==> config.mk <==
export PLATFORM = ihp-sg13g2
export DESIGN_NAME = game_sequencer_flat
export DESIGN_NICKNAME = d
export VERILOG_FILES = /design/src/rtl/game_pkg.sv /design/src/rtl/game_sequencer_if.sv /design/src/rtl/paddle_step.sv /design/src/rtl/game_sequencer.sv /design/src/flat_wrapper.sv
export SDC_FILE = /design/constraint.sdc
export NUM_CORES = 1
export LEC_CHECK = 0
export ABC_AREA = 1
export BUFFER_PORTS_ARGS = -buffer_cell sg13g2_buf_2
export CAP_MARGIN = 20
export CORE_ASPECT_RATIO = 1.25
export CORE_MARGIN = 35
export CORE_UTILIZATION = 55
export DETAILED_ROUTE_END_ITERATION = 8
export GPL_TIMING_DRIVEN = 1
export HOLD_SLACK_MARGIN = 0.12
export MAX_ROUTING_LAYER = Metal4
export PLACE_DENSITY = 0.79
export SYNTH_ARGS = -nofsm -noshare
export SYNTH_HDL_FRONTEND = slang
export SYNTH_SLANG_ARGS = --single-unit
==> constraint.sdc <==
create_clock -name clk -period 1.9 [get_ports clk]
set_clock_uncertainty 0.15 [all_clocks]
set_input_delay 0.19 -clock clk [delete_from_list [all_inputs] [get_ports clk]]
set_output_delay 0.19 -clock clk [all_outputs]
set_load 0.01 [all_outputs]
==> src/rtl/game_pkg.sv <==
// Shared types and default constants for the game sequencer.
package game_pkg;

  localparam int unsigned STATE_W = 2;

  typedef enum logic [STATE_W-1:0] {
    ST_IDLE = 2'd0,
    ST_PLAY = 2'd1,
    ST_OVER = 2'd2
  } state_t;

  // Screen and paddle geometry
  localparam int unsigned DEF_X_MIN   = 0;
  localparam int unsigned DEF_X_MAX   = 800;
  localparam int unsigned DEF_PW      = 64;
  localparam int unsigned DEF_STEP    = 8;
  localparam int unsigned DEF_X1_INIT = 200;
  localparam int unsigned DEF_X2_INIT = 536;

  // Game rules
  localparam int unsigned DEF_LIVES_INIT  = 3;
  localparam int unsigned DEF_OVER_FRAMES = 120;
  localparam int unsigned DEF_SPEED_STEP  = 5;

  function automatic logic [7:0] sat_inc8(input logic [7:0] v);
    return (v == 8'hFF) ? v : v + 8'd1;
  endfunction

endpackage

==> src/rtl/game_sequencer_if.sv <==
// Handshake between the game sequencer and square_logic.
interface game_sequencer_if;
  logic       hit1;
  logic       hit2;
  logic       sq_bottom;
  logic       move_en;
  logic       sq_respawn;
  logic [2:0] speed;

  modport master (
    input  hit1, hit2, sq_bottom,
    output move_en, sq_respawn, speed
  );

  modport slave (
    output hit1, hit2, sq_bottom,
    input  move_en, sq_respawn, speed
  );
endinterface

==> src/rtl/paddle_step.sv <==
// One-step paddle move with clamping to the legal x range.
module paddle_step
  import game_pkg::*;
#(
  parameter int unsigned X_MIN = DEF_X_MIN,
  parameter int unsigned X_MAX = DEF_X_MAX,
  parameter int unsigned PW    = DEF_PW,
  parameter int unsigned STEP  = DEF_STEP
) (
  input  logic [9:0] pos,
  input  logic       left,
  input  logic       right,
  output logic [9:0] pos_next
);

  localparam logic [9:0] MIN_POS = 10'(X_MIN);
  localparam logic [9:0] MAX_POS = 10'(X_MAX - PW);
  localparam logic [9:0] L_TH    = 10'(X_MIN + STEP);
  localparam logic [9:0] R_TH    = 10'(X_MAX - PW - STEP);
  localparam logic [9:0] STEP_V  = 10'(STEP);

  // Opposing requests cancel; otherwise step and clamp without wrap
  always_comb begin
    pos_next = pos;
    if (left && !right) begin
      pos_next = (pos < L_TH) ? MIN_POS : pos - STEP_V;
    end else if (right && !left) begin
      pos_next = (pos > R_TH) ? MAX_POS : pos + STEP_V;
    end
  end

endmodule

==> src/rtl/game_sequencer.sv <==
// Frame-locked game controller: FSM, paddles, scores, lives and speed.
module game_sequencer
  import game_pkg::*;
#(
  parameter int unsigned X_MIN       = DEF_X_MIN,
  parameter int unsigned X_MAX       = DEF_X_MAX,
  parameter int unsigned PW          = DEF_PW,
  parameter int unsigned STEP        = DEF_STEP,
  parameter int unsigned X1_INIT     = DEF_X1_INIT,
  parameter int unsigned X2_INIT     = DEF_X2_INIT,
  parameter int unsigned LIVES_INIT  = DEF_LIVES_INIT,
  parameter int unsigned OVER_FRAMES = DEF_OVER_FRAMES,
  parameter int unsigned SPEED_STEP  = DEF_SPEED_STEP
) (
  input  logic               clk,
  input  logic               rst_n,
  input  logic               key_flag1,
  input  logic               key_flag2,
  input  logic               key_flag3,
  input  logic               key_flag4,
  input  logic               frame_tick,
  game_sequencer_if.master   sq_if,
  output logic [9:0]         x,
  output logic [9:0]         x2,
  output logic [7:0]         score1,
  output logic [7:0]         score2,
  output logic [2:0]         lives,
  output logic [STATE_W-1:0] game_state
);

  localparam int unsigned HC_W = (SPEED_STEP > 1) ? $clog2(SPEED_STEP) : 1;
  localparam int unsigned FC_W = $clog2(OVER_FRAMES + 1);

  localparam logic [HC_W-1:0] HC_LAST  = HC_W'(SPEED_STEP - 1);
  localparam logic [FC_W-1:0] FC_DONE  = FC_W'(OVER_FRAMES);
  localparam logic [9:0]      X1_START = 10'(X1_INIT);
  localparam logic [9:0]      X2_START = 10'(X2_INIT);
  localparam logic [2:0]      LIVES0   = 3'(LIVES_INIT);

  state_t          state_q, state_d;
  logic [9:0]      x_q, x_d, x2_q, x2_d, x_step, x2_step;
  logic [7:0]      score1_q, score1_d, score2_q, score2_d;
  logic [2:0]      lives_q, lives_d, speed_q, speed_d;
  logic            move_en_q, move_en_d, respawn_q, respawn_d;
  logic [3:0]      pend_q, pend_d;
  logic [HC_W-1:0] hit_cnt_q, hit_cnt_d;
  logic [FC_W-1:0] frame_cnt_q, frame_cnt_d;

  logic [3:0] keys, eff;
  logic       key_any, hit_any, want_respawn;

  // Bit order: 0 = P1 left, 1 = P1 right, 2 = P2 left, 3 = P2 right
  assign keys    = {key_flag4, key_flag3, key_flag2, key_flag1};
  assign key_any = |keys;
  assign eff     = pend_q | keys;
  assign hit_any = sq_if.hit1 | sq_if.hit2;

  paddle_step #(.X_MIN(X_MIN), .X_MAX(X_MAX), .PW(PW), .STEP(STEP)) u_step1 (
    .pos(x_q), .left(eff[0]), .right(eff[1]), .pos_next(x_step)
  );

  paddle_step #(.X_MIN(X_MIN), .X_MAX(X_MAX), .PW(PW), .STEP(STEP)) u_step2 (
    .pos(x2_q), .left(eff[2]), .right(eff[3]), .pos_next(x2_step)
  );

  // Next-state and next-output computation for the whole game
  always_comb begin
    state_d      = state_q;
    x_d          = x_q;
    x2_d         = x2_q;
    score1_d     = score1_q;
    score2_d     = score2_q;
    lives_d      = lives_q;
    speed_d      = speed_q;
    hit_cnt_d    = hit_cnt_q;
    frame_cnt_d  = frame_cnt_q;
    pend_d       = pend_q | keys;
    want_respawn = 1'b0;

    unique case (state_q)
      ST_IDLE: begin
        if (key_any) begin
          state_d      = ST_PLAY;
          x_d          = X1_START;
          x2_d         = X2_START;
          score1_d     = '0;
          score2_d     = '0;
          lives_d      = LIVES0;
          speed_d      = 3'd1;
          hit_cnt_d    = '0;
          want_respawn = 1'b1;
        end
      end
      ST_PLAY: begin
        if (frame_tick) begin
          x_d    = x_step;
          x2_d   = x2_step;
          pend_d = '0;
        end
        if (hit_any) begin
          if (sq_if.hit1) score1_d = sat_inc8(score1_q);
          if (sq_if.hit2) score2_d = sat_inc8(score2_q);
          want_respawn = 1'b1;
          if (hit_cnt_q == HC_LAST) begin
            hit_cnt_d = '0;
            if (speed_q != 3'd7) speed_d = speed_q + 3'd1;
          end else begin
            hit_cnt_d = hit_cnt_q + 1'b1;
          end
        end else if (sq_if.sq_bottom) begin
          lives_d = lives_q - 3'd1;
          if (lives_q == 3'd1) begin
            state_d     = ST_OVER;
            frame_cnt_d = '0;
          end else begin
            want_respawn = 1'b1;
          end
        end
      end
      ST_OVER: begin
        if (frame_tick && frame_cnt_q != FC_DONE) frame_cnt_d = frame_cnt_q + 1'b1;
        if (key_any && frame_cnt_q == FC_DONE) state_d = ST_IDLE;
      end
      default: state_d = ST_IDLE;
    endcase

    if (state_d != state_q) pend_d = '0;
    // Suppressing back-to-back requests keeps respawn a strict single-cycle pulse
    respawn_d = want_respawn && !respawn_q;
    move_en_d = (state_d == ST_PLAY);
  end

  // State and registered outputs
  always_ff @(posedge clk or negedge rst_n) begin
    if (!rst_n) begin
      state_q     <= ST_IDLE;
      x_q         <= X1_START;
      x2_q        <= X2_START;
      score1_q    <= '0;
      score2_q    <= '0;
      lives_q     <= LIVES0;
      speed_q     <= 3'd1;
      move_en_q   <= 1'b0;
      respawn_q   <= 1'b0;
      pend_q      <= '0;
      hit_cnt_q   <= '0;
      frame_cnt_q <= '0;
    end else begin
      state_q     <= state_d;
      x_q         <= x_d;
      x2_q        <= x2_d;
      score1_q    <= score1_d;
      score2_q    <= score2_d;
      lives_q     <= lives_d;
      speed_q     <= speed_d;
      move_en_q   <= move_en_d;
      respawn_q   <= respawn_d;
      pend_q      <= pend_d;
      hit_cnt_q   <= hit_cnt_d;
      frame_cnt_q <= frame_cnt_d;
    end
  end

  assign x                = x_q;
  assign x2               = x2_q;
  assign score1           = score1_q;
  assign score2           = score2_q;
  assign lives            = lives_q;
  assign game_state       = state_q;
  assign sq_if.speed      = speed_q;
  assign sq_if.move_en    = move_en_q;
  assign sq_if.sq_respawn = respawn_q;

endmodule

==> src/flat_wrapper.sv <==
// flat-port wrapper written by rule: the top's interface ports become plain ports
module game_sequencer_flat import game_pkg::*;
#(
  parameter int unsigned X_MIN       = DEF_X_MIN,
  parameter int unsigned X_MAX       = DEF_X_MAX,
  parameter int unsigned PW          = DEF_PW,
  parameter int unsigned STEP        = DEF_STEP,
  parameter int unsigned X1_INIT     = DEF_X1_INIT,
  parameter int unsigned X2_INIT     = DEF_X2_INIT,
  parameter int unsigned LIVES_INIT  = DEF_LIVES_INIT,
  parameter int unsigned OVER_FRAMES = DEF_OVER_FRAMES,
  parameter int unsigned SPEED_STEP  = DEF_SPEED_STEP
)
  (clk, rst_n, key_flag1, key_flag2, key_flag3, key_flag4, frame_tick, x, x2, score1, score2, lives, game_state, sq_if_hit1, sq_if_hit2, sq_if_sq_bottom, sq_if_move_en, sq_if_sq_respawn, sq_if_speed);
  game_sequencer_if sq_if_i ();
  input  logic clk;
  input  logic rst_n;
  input  logic key_flag1;
  input  logic key_flag2;
  input  logic key_flag3;
  input  logic key_flag4;
  input  logic frame_tick;
  output logic [9:0] x;
  output logic [9:0] x2;
  output logic [7:0] score1;
  output logic [7:0] score2;
  output logic [2:0] lives;
  output logic [STATE_W-1:0] game_state;
  input wire logic [$bits(sq_if_i.hit1)-1:0] sq_if_hit1;
  input wire logic [$bits(sq_if_i.hit2)-1:0] sq_if_hit2;
  input wire logic [$bits(sq_if_i.sq_bottom)-1:0] sq_if_sq_bottom;
  output wire logic [$bits(sq_if_i.move_en)-1:0] sq_if_move_en;
  output wire logic [$bits(sq_if_i.sq_respawn)-1:0] sq_if_sq_respawn;
  output wire logic [$bits(sq_if_i.speed)-1:0] sq_if_speed;
  assign sq_if_i.hit1 = sq_if_hit1;
  assign sq_if_i.hit2 = sq_if_hit2;
  assign sq_if_i.sq_bottom = sq_if_sq_bottom;
  assign sq_if_move_en = sq_if_i.move_en;
  assign sq_if_sq_respawn = sq_if_i.sq_respawn;
  assign sq_if_speed = sq_if_i.speed;
  game_sequencer #(.X_MIN(X_MIN), .X_MAX(X_MAX), .PW(PW), .STEP(STEP), .X1_INIT(X1_INIT), .X2_INIT(X2_INIT), .LIVES_INIT(LIVES_INIT), .OVER_FRAMES(OVER_FRAMES), .SPEED_STEP(SPEED_STEP)) u_core (.clk(clk), .rst_n(rst_n), .key_flag1(key_flag1), .key_flag2(key_flag2), .key_flag3(key_flag3), .key_flag4(key_flag4), .frame_tick(frame_tick), .sq_if(sq_if_i), .x(x), .x2(x2), .score1(score1), .score2(score2), .lives(lives), .game_state(game_state));
endmodule
======== Word-level counts from Yosys, hierarchy flattened ========
Cells that the tools add are included.
word-level totals
  register bits ........................... 60
  bits of input ports ..................... 10
  output and inout port bits .............. 46
  logic and storage cells ................. 133
cells by class
  add/sub/neg operators ................... 10
  magnitude comparators ................... 4
  eq/ne operators ......................... 26
  muxes and demuxes ....................... 55
  bitwise gates (word level) .............. 2
  reduce and logical (&&, ||, !) cells .... 24
operators with widths
  kind                                                         number
  2-to-1 mux 10 bit                                            12
  2-to-1 mux 8 bit                                             7
  case mux 10 bit (2 select lines)                             2
  case mux 8 bit (2 select lines)                              2
  2-to-1 mux 3 bit                                             10
  2-to-1 mux 7 bit                                             4
  adder 10 x 4 -> 10 bit, second input constant                2
  > comparator 10 bit, second input constant                   2
  less-than comparator 10 x 4 -> 1 bit, second input constant  2
  AND reduction 5 bit                                          4
  subtractor 10 x 4 -> 10 bit, second input constant           2
  case mux 3 bit (2 select lines)                              3
  adder 8 x 1 -> 8 bit, second input constant                  2
  == test 8 bit, second input constant                         2
  != test 2 bit, second input constant                         7
  case mux 7 bit (2 select lines)                              1
  2-to-1 mux 4 bit                                             3
  != test 2 x 1 -> 1 bit, second input constant                6
  AND reduction 4 bit                                          3
  2-to-1 mux 2 bit                                             5
  != test 3 bit, second input constant                         3
  adder 7 x 1 -> 7 bit, second input constant                  1
  == test 7 bit, second input constant                         1
  logical AND 1 bit                                            7
  other kinds (18)                                             28

======== Depth between registers and ports, before layout ========
Gate-level depths: netlist of the first run.
  depth after elaboration ................. 7
  mapped depth ............................ 10
  gate-level depth less buffers ........... 10

======== Cells and area by module ========
A second synthesis of the first run with hierarchy kept.
unflattened totals
  cell total of the unflattened synthesis .. 512
  area, all modules ....................... 6669.5 um^2
modules (own cells, without submodules)
  module                         times used  cells an instance  area an instance (um^2)  sequential area each (um^2)
  game_sequencer                 1           360                5361.4                   2890.3
  paddle_step at u_core.u_step2  1           76                 655.0                    0.0
  paddle_step at u_core.u_step1  1           76                 653.1                    0.0

======== Least setup slack after synthesis of the first run ========
OpenSTA, ideal clock, no wires.
  path type ............................... reg2reg
  from .................................... register u_core.score2_q[0], in the netlist u_core.score2[0]
  to ...................................... register u_core.score2_q[6], in the netlist u_core.score2[6]
  setup time .............................. 119 ps
  arrival time ............................ 961 ps
  data required time ...................... 1631 ps
  setup slack ............................. 670 ps
  cell stages (with the launch flop) ...... 9
  buffers on the path ..................... 1
  period minus slack after synthesis ...... 1230 ps
  cells stage by stage .................... dfrbpq_1 > nand3_1 > nor3_2 > nand4_1 > nand3_1 > buf_8 > nand2_2 > nand2_1 > nand2_1
between the ends
  longest elaborated chain between the ends .. 5
  elaborated cells between the ends (all ways) .. 8
  those cells by class .................... add/sub: 1; eq/ne: 2; mux: 4; reduce/logical: 1
RTL lines
  what                             RTL line               RTL
  start: declaration               game_sequencer.sv:42   logic [7:0] score1_q, score1_d, score2_q, score2_d;
  start signal: assignment         game_sequencer.sv:153  score2_q <= score2_d;
  adder 8 x 1 -> 8 bit             game_pkg.sv:26         return (v == 8'hFF) ? v : v + 8'd1;
  2-to-1 mux 8 bit                 game_pkg.sv:26
  2-to-1 mux 8 bit                 game_sequencer.sv:102  if (sq_if.hit2) score2_d = sat_inc8(score2_q);
  2-to-1 mux 8 bit                 game_sequencer.sv:100  if (hit_any) begin
  case mux 8 bit (2 select lines)  game_sequencer.sv:80   unique case (state_q)
Parallel ways exist; a longest one is shown, timed or not. The select of a mux whose other input is x is not followed.
A chain may end at the register's enable or synchronous reset.

======== Worst setup path after layout of the first run ========
  from .................................... register u_core.state_q[0], in the netlist u_core.game_state[0]
  to ...................................... register u_core.respawn_q, in the netlist u_core.sq_if.sq_respawn
between the ends
  longest elaborated chain between the ends .. 3
  elaborated cells between the ends (all ways) .. 4
  those cells by class .................... eq/ne: 1; mux: 1; reduce/logical: 2
RTL lines
  what                                                              RTL line               RTL
  start: declaration                                                game_sequencer.sv:40   state_t state_q, state_d;
  start signal: assignment                                          game_sequencer.sv:149  state_q <= state_d;
  == test 2 x 1 -> 1 bit / zero test 2 bit (equally long branches)  game_sequencer.sv:80
  case mux 1 bit (2 select lines) *                                 game_sequencer.sv:80
  logical AND 1 bit *                                               game_sequencer.sv:129  respawn_d = want_respawn && !respawn_q;
  via u_core.respawn_d                                              game_sequencer.sv:44   logic move_en_q, move_en_d, respawn_q, respawn_d;
  end signal: assignment                                            game_sequencer.sv:157  respawn_q <= respawn_d;
  end: declaration                                                  game_sequencer.sv:44
The timed path passes the listed nets; every way through them passes the cells marked *.

==> results of run 1 <==
final cells by class:
type                    instances  area (sq um)
flip-flops and latches         53          2600
multi-input cells             323          2800
repair buffers                 75           699
fillers                       542          3510
inverters                      57           314
tie cells                       6          43.5
clock buffers                   9           131
clock inverters                 3          16.3
per-stage QoR:
stage,hold slack [ns],std cells,instance area (sq um)
after floorplan,0.106,454,5910
after global placement,0.0903,506,6330
after detailed placement,0.0964,506,6330
after CTS,0.125,525,6590
after global routing,0.136,526,6600
final,0.128,526,6600
repair_timing:
item	4_1_cts	5_1_grt
setup buffers	0	1
endpoints found under the hold margin	11	0
setup endpoints to repair	0	1
hold buffers	7	0
worst min path at each step:
stage | from | slack [ns] | depth (start not counted) | end
floorplan | u_core.sq_if.sq_respawn$_DFF_PN0_ | 0.11 | 1 | u_core.sq_if.sq_respawn$_DFF_PN0_
global placement | u_core.sq_if.sq_respawn$_DFF_PN0_ | 0.09 | 1 | u_core.sq_if.sq_respawn$_DFF_PN0_
detailed placement | u_core.sq_if.sq_respawn$_DFF_PN0_ | 0.1 | 1 | u_core.sq_if.sq_respawn$_DFF_PN0_
CTS | sq_if_hit1 | 0.12 | 5 | u_core.game_state[0]$_DFF_PN0_
global route | sq_if_hit1 | 0.14 | 5 | u_core.game_state[0]$_DFF_PN0_
finish | sq_if_hit1 | 0.13 | 5 | u_core.game_state[0]$_DFF_PN0_
cell usage after synthesis, types with 2 or more instances:
library cell | instances | area (sq um)
dfrbpq_1 | 53 | 2600
and2_1 | 2 | 18.1
nand4_1 | 4 | 43.5
nor4_1 | 2 | 21.8
a21o_1 | 2 | 25.4
nor3_2 | 3 | 49.0
nor2b_1 | 4 | 36.3
a22oi_1 | 5 | 54.2
buf_1 | 11 | 79.8
nand2_1 | 94 | 682
o21ai_1 | 18 | 163
nor2_1 | 64 | 464
nor3_1 | 23 | 209
nand2b_1 | 9 | 81.6
xnor2_1 | 13 | 189
nand3_1 | 36 | 327
inv_2 | 2 | 14.5
inv_1 | 55 | 299
nand2_2 | 6 | 65.3
nor2_2 | 2 | 21.8
nand3b_1 | 2 | 25.4
buf_8 | 3 | 70.8
nor2b_2 | 2 | 25.4
a21oi_1 | 30 | 272
state kept, by name (all words and copies together) (netlist names):
| name | cells |
|---|---|
| u_core.score1 | 8 |
| u_core.sq_if.sq_respawn | 1 |
| u_core.score2 | 8 |
| u_core.pend_q | 4 |
| u_core.x2 | 7 |
| u_core.hit_cnt_q | 3 |
| u_core.sq_if.speed | 3 |
| u_core.frame_cnt_q | 7 |
| u_core.game_state | 2 |
| u_core.x | 7 |
| u_core.lives | 3 |
per-layer routing:
metal	routed length [um]	global-route usage [%]	part of all wire [%]
Metal5	0	-	0
Metal4	329	0	2.8
Metal3	5190	8.16	45
Metal2	6080	13.2	52
worst max-delay path, stage by stage, from the launching register on:
cell and delay [ns]:
dfrbpq_1 0.24, nand2_2 0.17, buf_1 0.19, o21ai_1 0.25, inv_1 0.13, a21oi_1 0.12, dlygate4sd3_1 0.40
cell families (layout without fill, tap and decap cells):
logic type,after synthesis,in the layout
compound gates,56,56
buf+inv,72,144
other cells,1,6
simple gates,254,254
xor+xnor,13,13
flops,53,53
cell usage in the layout, fill, tap and decap left out, drive strengths merged, types with 9 or more instances in the layout:
master,netlist,routed
dfrbpq,53,53
o21ai,18,18
nand2,100,100
xnor2,13,13
nor2,66,66
nor3,26,26
buf,15,77
a21oi,31,31
nand2b,9,9
nand3,36,36
inv,57,60
power breakdown:
part	switching (mW)	internal, mW
Combinational	0.763	0.576
Sequential	0.239	2.05
Clock	0.234	0.179
Total	1.24	2.80
==> results.md, run 1 <==
- WP data arrival: between 1.5 and 2 ns
- Post-synthesis simple-gate area fraction: 35.4%
- DRC viols: 0
- CTS Buffer Depth: 2
- Max Transition Viols Final: 0
- CTS tree: done
- Slew HR: 85.8%
- Post-layout min period: ~1.8 ns
- Worst-Margin Slew: 0.356 ns
- Unique cell type count in the Yosys netlist: 28
- WS Path Type: reg -> reg
- Post-CTS sizing: 0
- Initial antenna violation count: 0
- Final ANT Viol Nets: 0
- CTS root buffer: buf_4
- Final Net Count: between 500 and 600
- Setup_tns: 0 ns
- Post-synthesis register bit count: 53
- RSZ-0062 raised after global routing: no
- Total CTS buffers: 9
- Status: finished, final reports clean
- Finish-stage setup viols: 0
- Buffers added on ports: 49
- Compound-Gate Fraction of Synth Area: under 10%
- Die width: roughly 160 um
- Layout cell share with drive strength beyond 1: 14.3%
- CP endpoint: u_core.sq_if.sq_respawn$_DFF_PN0_
- Mux contribution to synthesized area: 0%
- Max_cap viols: 0
- Max-fanout violation count: 0
- DPL Wire Length: 9270 um
- WP data required: roughly 1.9 ns
- Ant diodes: 0
- Largest net degree at the start of global routing: 9
- Post-layout util: about two thirds
- Final Worst Setup Slack: between 0.1 and 0.15 ns
- Primary FF master, synth: dfrbpq_1
- R2R depth: 6
- Final WL: 11600 um
- Post-synthesis sequential area ratio: 44.2%
- GRT overflow: 0
- Crit start category: register
- Initial DRC count: 147
- Max Freq: 567 MHz
- Die area: ~0.030 sq mm
- GRT Total Usage: 7.22%
- Crit. Startpoint: u_core.game_state[0]$_DFF_PN0_
- Worst r2r src: u_core.game_state[0]$_DFF_PN0_
- Main combinational cell family by area after synthesis: simple AND/OR/NAND/NOR gates
- HP Class: in -> reg
- Crit path max fanout: 8
- Peak supply drop: ~7.3 mV
- Syn Area/Cell: approximately 13 sq um
- Worst skew pair latency: about 0.23 ns
- DR WL/cell: ~22 um
- YS warnings: 1
- RePlAce Congestion: roughly 0.66
- Pwr Density: between 600 and 700 mW/mm^2
- Syn Std Cell Area: slightly below 0.006 sq mm
- P_leak: roughly 250 nW
- Fin. Hold Viols: 0
- Layout area overhead: 12.3%
- Core footprint: just over 0.01 sq mm
- Vias per cell: about 5.7
- Vias: approximately 3000
- Reg-to-Reg End: u_core.sq_if.sq_respawn$_DFF_PN0_
- Vias in the first global route: 2925
- CTS clk-pin slew, worst paths: about 0.050 ns
- First-pass GRT wire length: ~18000 um
- Tcrit/Tclk final: 92.8%
- Pre-CTS WS: between 0.3 and 0.4 ns
- Xor/xnor cell area share of the yosys netlist: between 3 and 4%
- # rows: 29
- # Taps: 0
- Reg2reg setup slack: about 0.14 ns
- Post-Syn Instances: between 400 and 500
- Initial core utilization: 58.2%
- Clock sinks: 53
- Pre-antenna DRT Iters: 4
- Critical path capture point type: register
- Total power draw: 4.04 mW
- Die Height: 186 um
- # H-tree levels: 3
- Ports: 56
Note: power is estimated with default switching activity, not from simulation.
==> run 2: changes to the inputs <==
--- a/config.mk
+++ b/config.mk
@@ -5,7 +5,6 @@
 export SDC_FILE = /design/constraint.sdc
 export NUM_CORES = 1
 export LEC_CHECK = 0
-export ABC_AREA = 1
 export BUFFER_PORTS_ARGS = -buffer_cell sg13g2_buf_2
 export CAP_MARGIN = 20
 export CORE_ASPECT_RATIO = 1.25
@@ -16,6 +15,7 @@
 export HOLD_SLACK_MARGIN = 0.12
 export MAX_ROUTING_LAYER = Metal4
 export PLACE_DENSITY = 0.79
+export SETUP_SLACK_MARGIN = 0.15
 export SYNTH_ARGS = -nofsm -noshare
 export SYNTH_HDL_FRONTEND = slang
 export SYNTH_SLANG_ARGS = --single-unit
==> constraint.sdc (replaced) <==
create_clock -name clk -period 1.7 [get_ports clk]
set_clock_uncertainty 0.15 [all_clocks]
set_input_delay 0.17 -clock clk [delete_from_list [all_inputs] [get_ports clk]]
set_output_delay 0.17 -clock clk [all_outputs]
set_load 0.01 [all_outputs]
==> run 2 against run 1 <==
Compared with the run above: sequential share of layout area decreased by 1.6 points; flip-flop and latch count unchanged; power is 11% higher; critical path depth up 1; global-route usage increased by 0.29 points; sequential power is 9.6% higher; critical path type is now in -> reg.
==> results.md, run 2 <==
- Max Freq: between 600 and 700 MHz
- HP Class: reg -> reg
- CTS Buffer Depth: 2
- Most frequent cells in the layout: o21ai_1, dfrbpq_1, buf_2
- Final Worst Setup Slack: around 0.19 ns
- YS warnings: 1
- Worst path max stage delay: 0.36 ns
- Dominant cell type by area after synthesis: dfrbpq_1
- R2R depth: 7
- Syn Std Cell Area: roughly 0.0061 sq mm
- Commonest cells post-synth: o21ai_1, dfrbpq_1, nand3_1
- First-pass GRT wire length: roughly 20000 um
- DPL Wire Length: 9920 um
- Max-fanout violation count: 0
- Primary FF master, synth: dfrbpq_1
- CTS clk-pin slew, worst paths: approximately 0.050 ns
- Tcrit/Tclk final: 88.9%
- Clock sinks: 53
- Max_cap viols: 0
- Layout cell share with drive strength beyond 1: approximately 15%
- Core footprint: 0.0106 sq mm
- Crit start category: input pin
- Largest net degree at the start of global routing: 9
- # H-tree levels: 3
- Final ANT Viol Nets: 0
- Yosys top cell area share: a little over two fifths
- Vias in the first global route: a little over 3000
- Vias per cell: 6.56
- Initial antenna violation count: 0
- Post-layout util: approximately two thirds
- CP Cell Sequence: dlygate4sd3_1 > buf_2 > or4_1 > and2_1 > nor2_2 > a21o_1 > a21o_1
- Die area: a little over 0.03 sq mm
- Hold depth: 1
- WP data arrival: ~1.5 ns
- Reg2reg setup slack: between 0.2 and 0.25 ns
- CTS root buffer: buf_4
- Syn Area/Cell: ~15 sq um
- WS Path Type: in -> reg
- Final Net Count: around 500
- WP data required: 1.67 ns
- P_leak: 262 nW
- CTS tree: done
- Cell with the most instances after synthesis: o21ai_1
- Slowest CP cell: dlygate4sd3_1
- Fill count: 576
- Worst skew pair latency: about 0.23 ns
- Vias: around 3200
- Total CTS buffers: 9
- Pre-antenna DRT Iters: 4
- Post-layout min period: 1.51 ns
- Max Transition Viols Final: 0
- Synth top area cells: dfrbpq_1, o21ai_1, nand3_1
- Die Height: about 190 um
- # rows: 30
- Pre-CTS WS: between 0.15 and 0.2 ns
- Post-synthesis register bit count: 53
- Ant diodes: 0
- Worst-Margin Slew: between 0.2 and 0.3 ns
- Slew HR: 88.5%
- Initial DRC count: roughly 190
- DR WL/cell: ~26 um
- Layout area overhead: 13.3%
- Peak supply drop: between 4 and 5 mV
- Post-Syn Instances: approximately 400
- Finish-stage setup viols: 0
- Die width: 164 um
- Setup_tns: 0 ns
- Crit path max fanout: 8
- Final WL: around 13000 um
- Fin. Hold Viols: 0
- Unique cell type count in the Yosys netlist: 36
- Critical path capture point type: register
- Initial core utilization: between 50% and 60%
- GRT Total Usage: 7.51%
- Commonest non-fill, non-tap cell in the layout: o21ai_1
- Ports: 56
- Status: finished, final reports clean
- Most frequent CP cell: a21o_1
- DRC viols: 0
- Buffers added on ports: between 40 and 50
- GRT overflow: 0
- # Taps: 0
- Pwr Density: roughly 650 mW/mm^2
- RePlAce Congestion: 0.652
- Post-synthesis sequential area ratio: between 40 and 50%
- RSZ-0062 raised after global routing: no
-- run 2: through the flow --
| stage | hold WS [ns] | total power [mW] | cells | cell area, sq um |
|---|---|---|---|---|
| floorplan | 0.106 | 3.43 | 411 | 6100 |
| global placement | 0.0976 | 3.93 | 466 | 6510 |
| detailed placement | 0.0977 | 3.98 | 466 | 6510 |
| CTS | 0.152 | 4.48 | 489 | 6830 |
| global route | 0.180 | 4.75 | 493 | 6880 |
| finish | 0.149 | 4.46 | 493 | 6880 |
-- run 2: layout make-up --
class | count | area (sq um) | share of cell area, %
multi-input combinational | 311 | 3120 | 45.3
sequential | 53 | 2600 | 37.8
clock inverter | 3 | 16.3 | 0.237
tie | 6 | 43.5 | 0.633
inverter | 20 | 114 | 1.66
timing repair buffer | 91 | 858 | 12.5
clock buffer | 9 | 131 | 1.90
-- run 2: worst max-delay path, delay by kind of cell --
family          cells  cell delay [ns]
compound gates      2             0.22
simple gates        3             0.63
buf+inv             2             0.46
-- run 2: path summary, 6_finish.rpt --
kind | start | to
max | key_flag1 | u_core.score1[3]$_DFFE_PN0P_
min | u_core.frame_cnt_q[6]$_DFFE_PN0P_ | u_core.frame_cnt_q[6]$_DFFE_PN0P_
max reg2reg | u_core.game_state[0]$_DFF_PN0_ | u_core.frame_cnt_q[4]$_DFFE_PN0P_
min reg2reg | u_core.frame_cnt_q[6]$_DFFE_PN0P_ | u_core.frame_cnt_q[6]$_DFFE_PN0P_
max in group asynchronous | rst_n | u_core.frame_cnt_q[0]$_DFFE_PN0P_
min in group asynchronous | rst_n | u_core.hit_cnt_q[1]$_DFFE_PN0P_
-- run 2: cell families after synthesis --
| logic type | count (synthesis) | share of synthesized area (%) |
|---|---|---|
| mux | 5 | 1.50 |
| buf+inv | 41 | 5.80 |
| xor+xnor | 9 | 2.15 |
| simple gates | 184 | 28.8 |
| flops | 53 | 42.8 |
| other cells | 1 | 0.120 |
| compound gates | 113 | 18.8 |
-- run 2: routing by layer --
layer | track usage [%] | vias to the layer above | wire (um)
Metal3 | 9.04 | 102 | 5870
Metal4 | 0.0565 | 0 | 459
Metal2 | 13.1 | 1476 | 6370
Metal5 | - | - | 0
Metal1 | - | 1658 | -
-- run 2: repair_timing --
action,4_1_cts,5_1_grt
resized for setup,0,1
endpoints found under the setup margin,0,16
hold buffers,11,0
endpoints found under the hold margin,23,0
setup buffers,0,4
-- run 2: where the power goes --
part | internal, mW | total, mW | switching [mW]
clock | 0.201 | 0.476 | 0.275
sequential | 2.21 | 2.50 | 0.295
combinational | 0.667 | 1.49 | 0.819
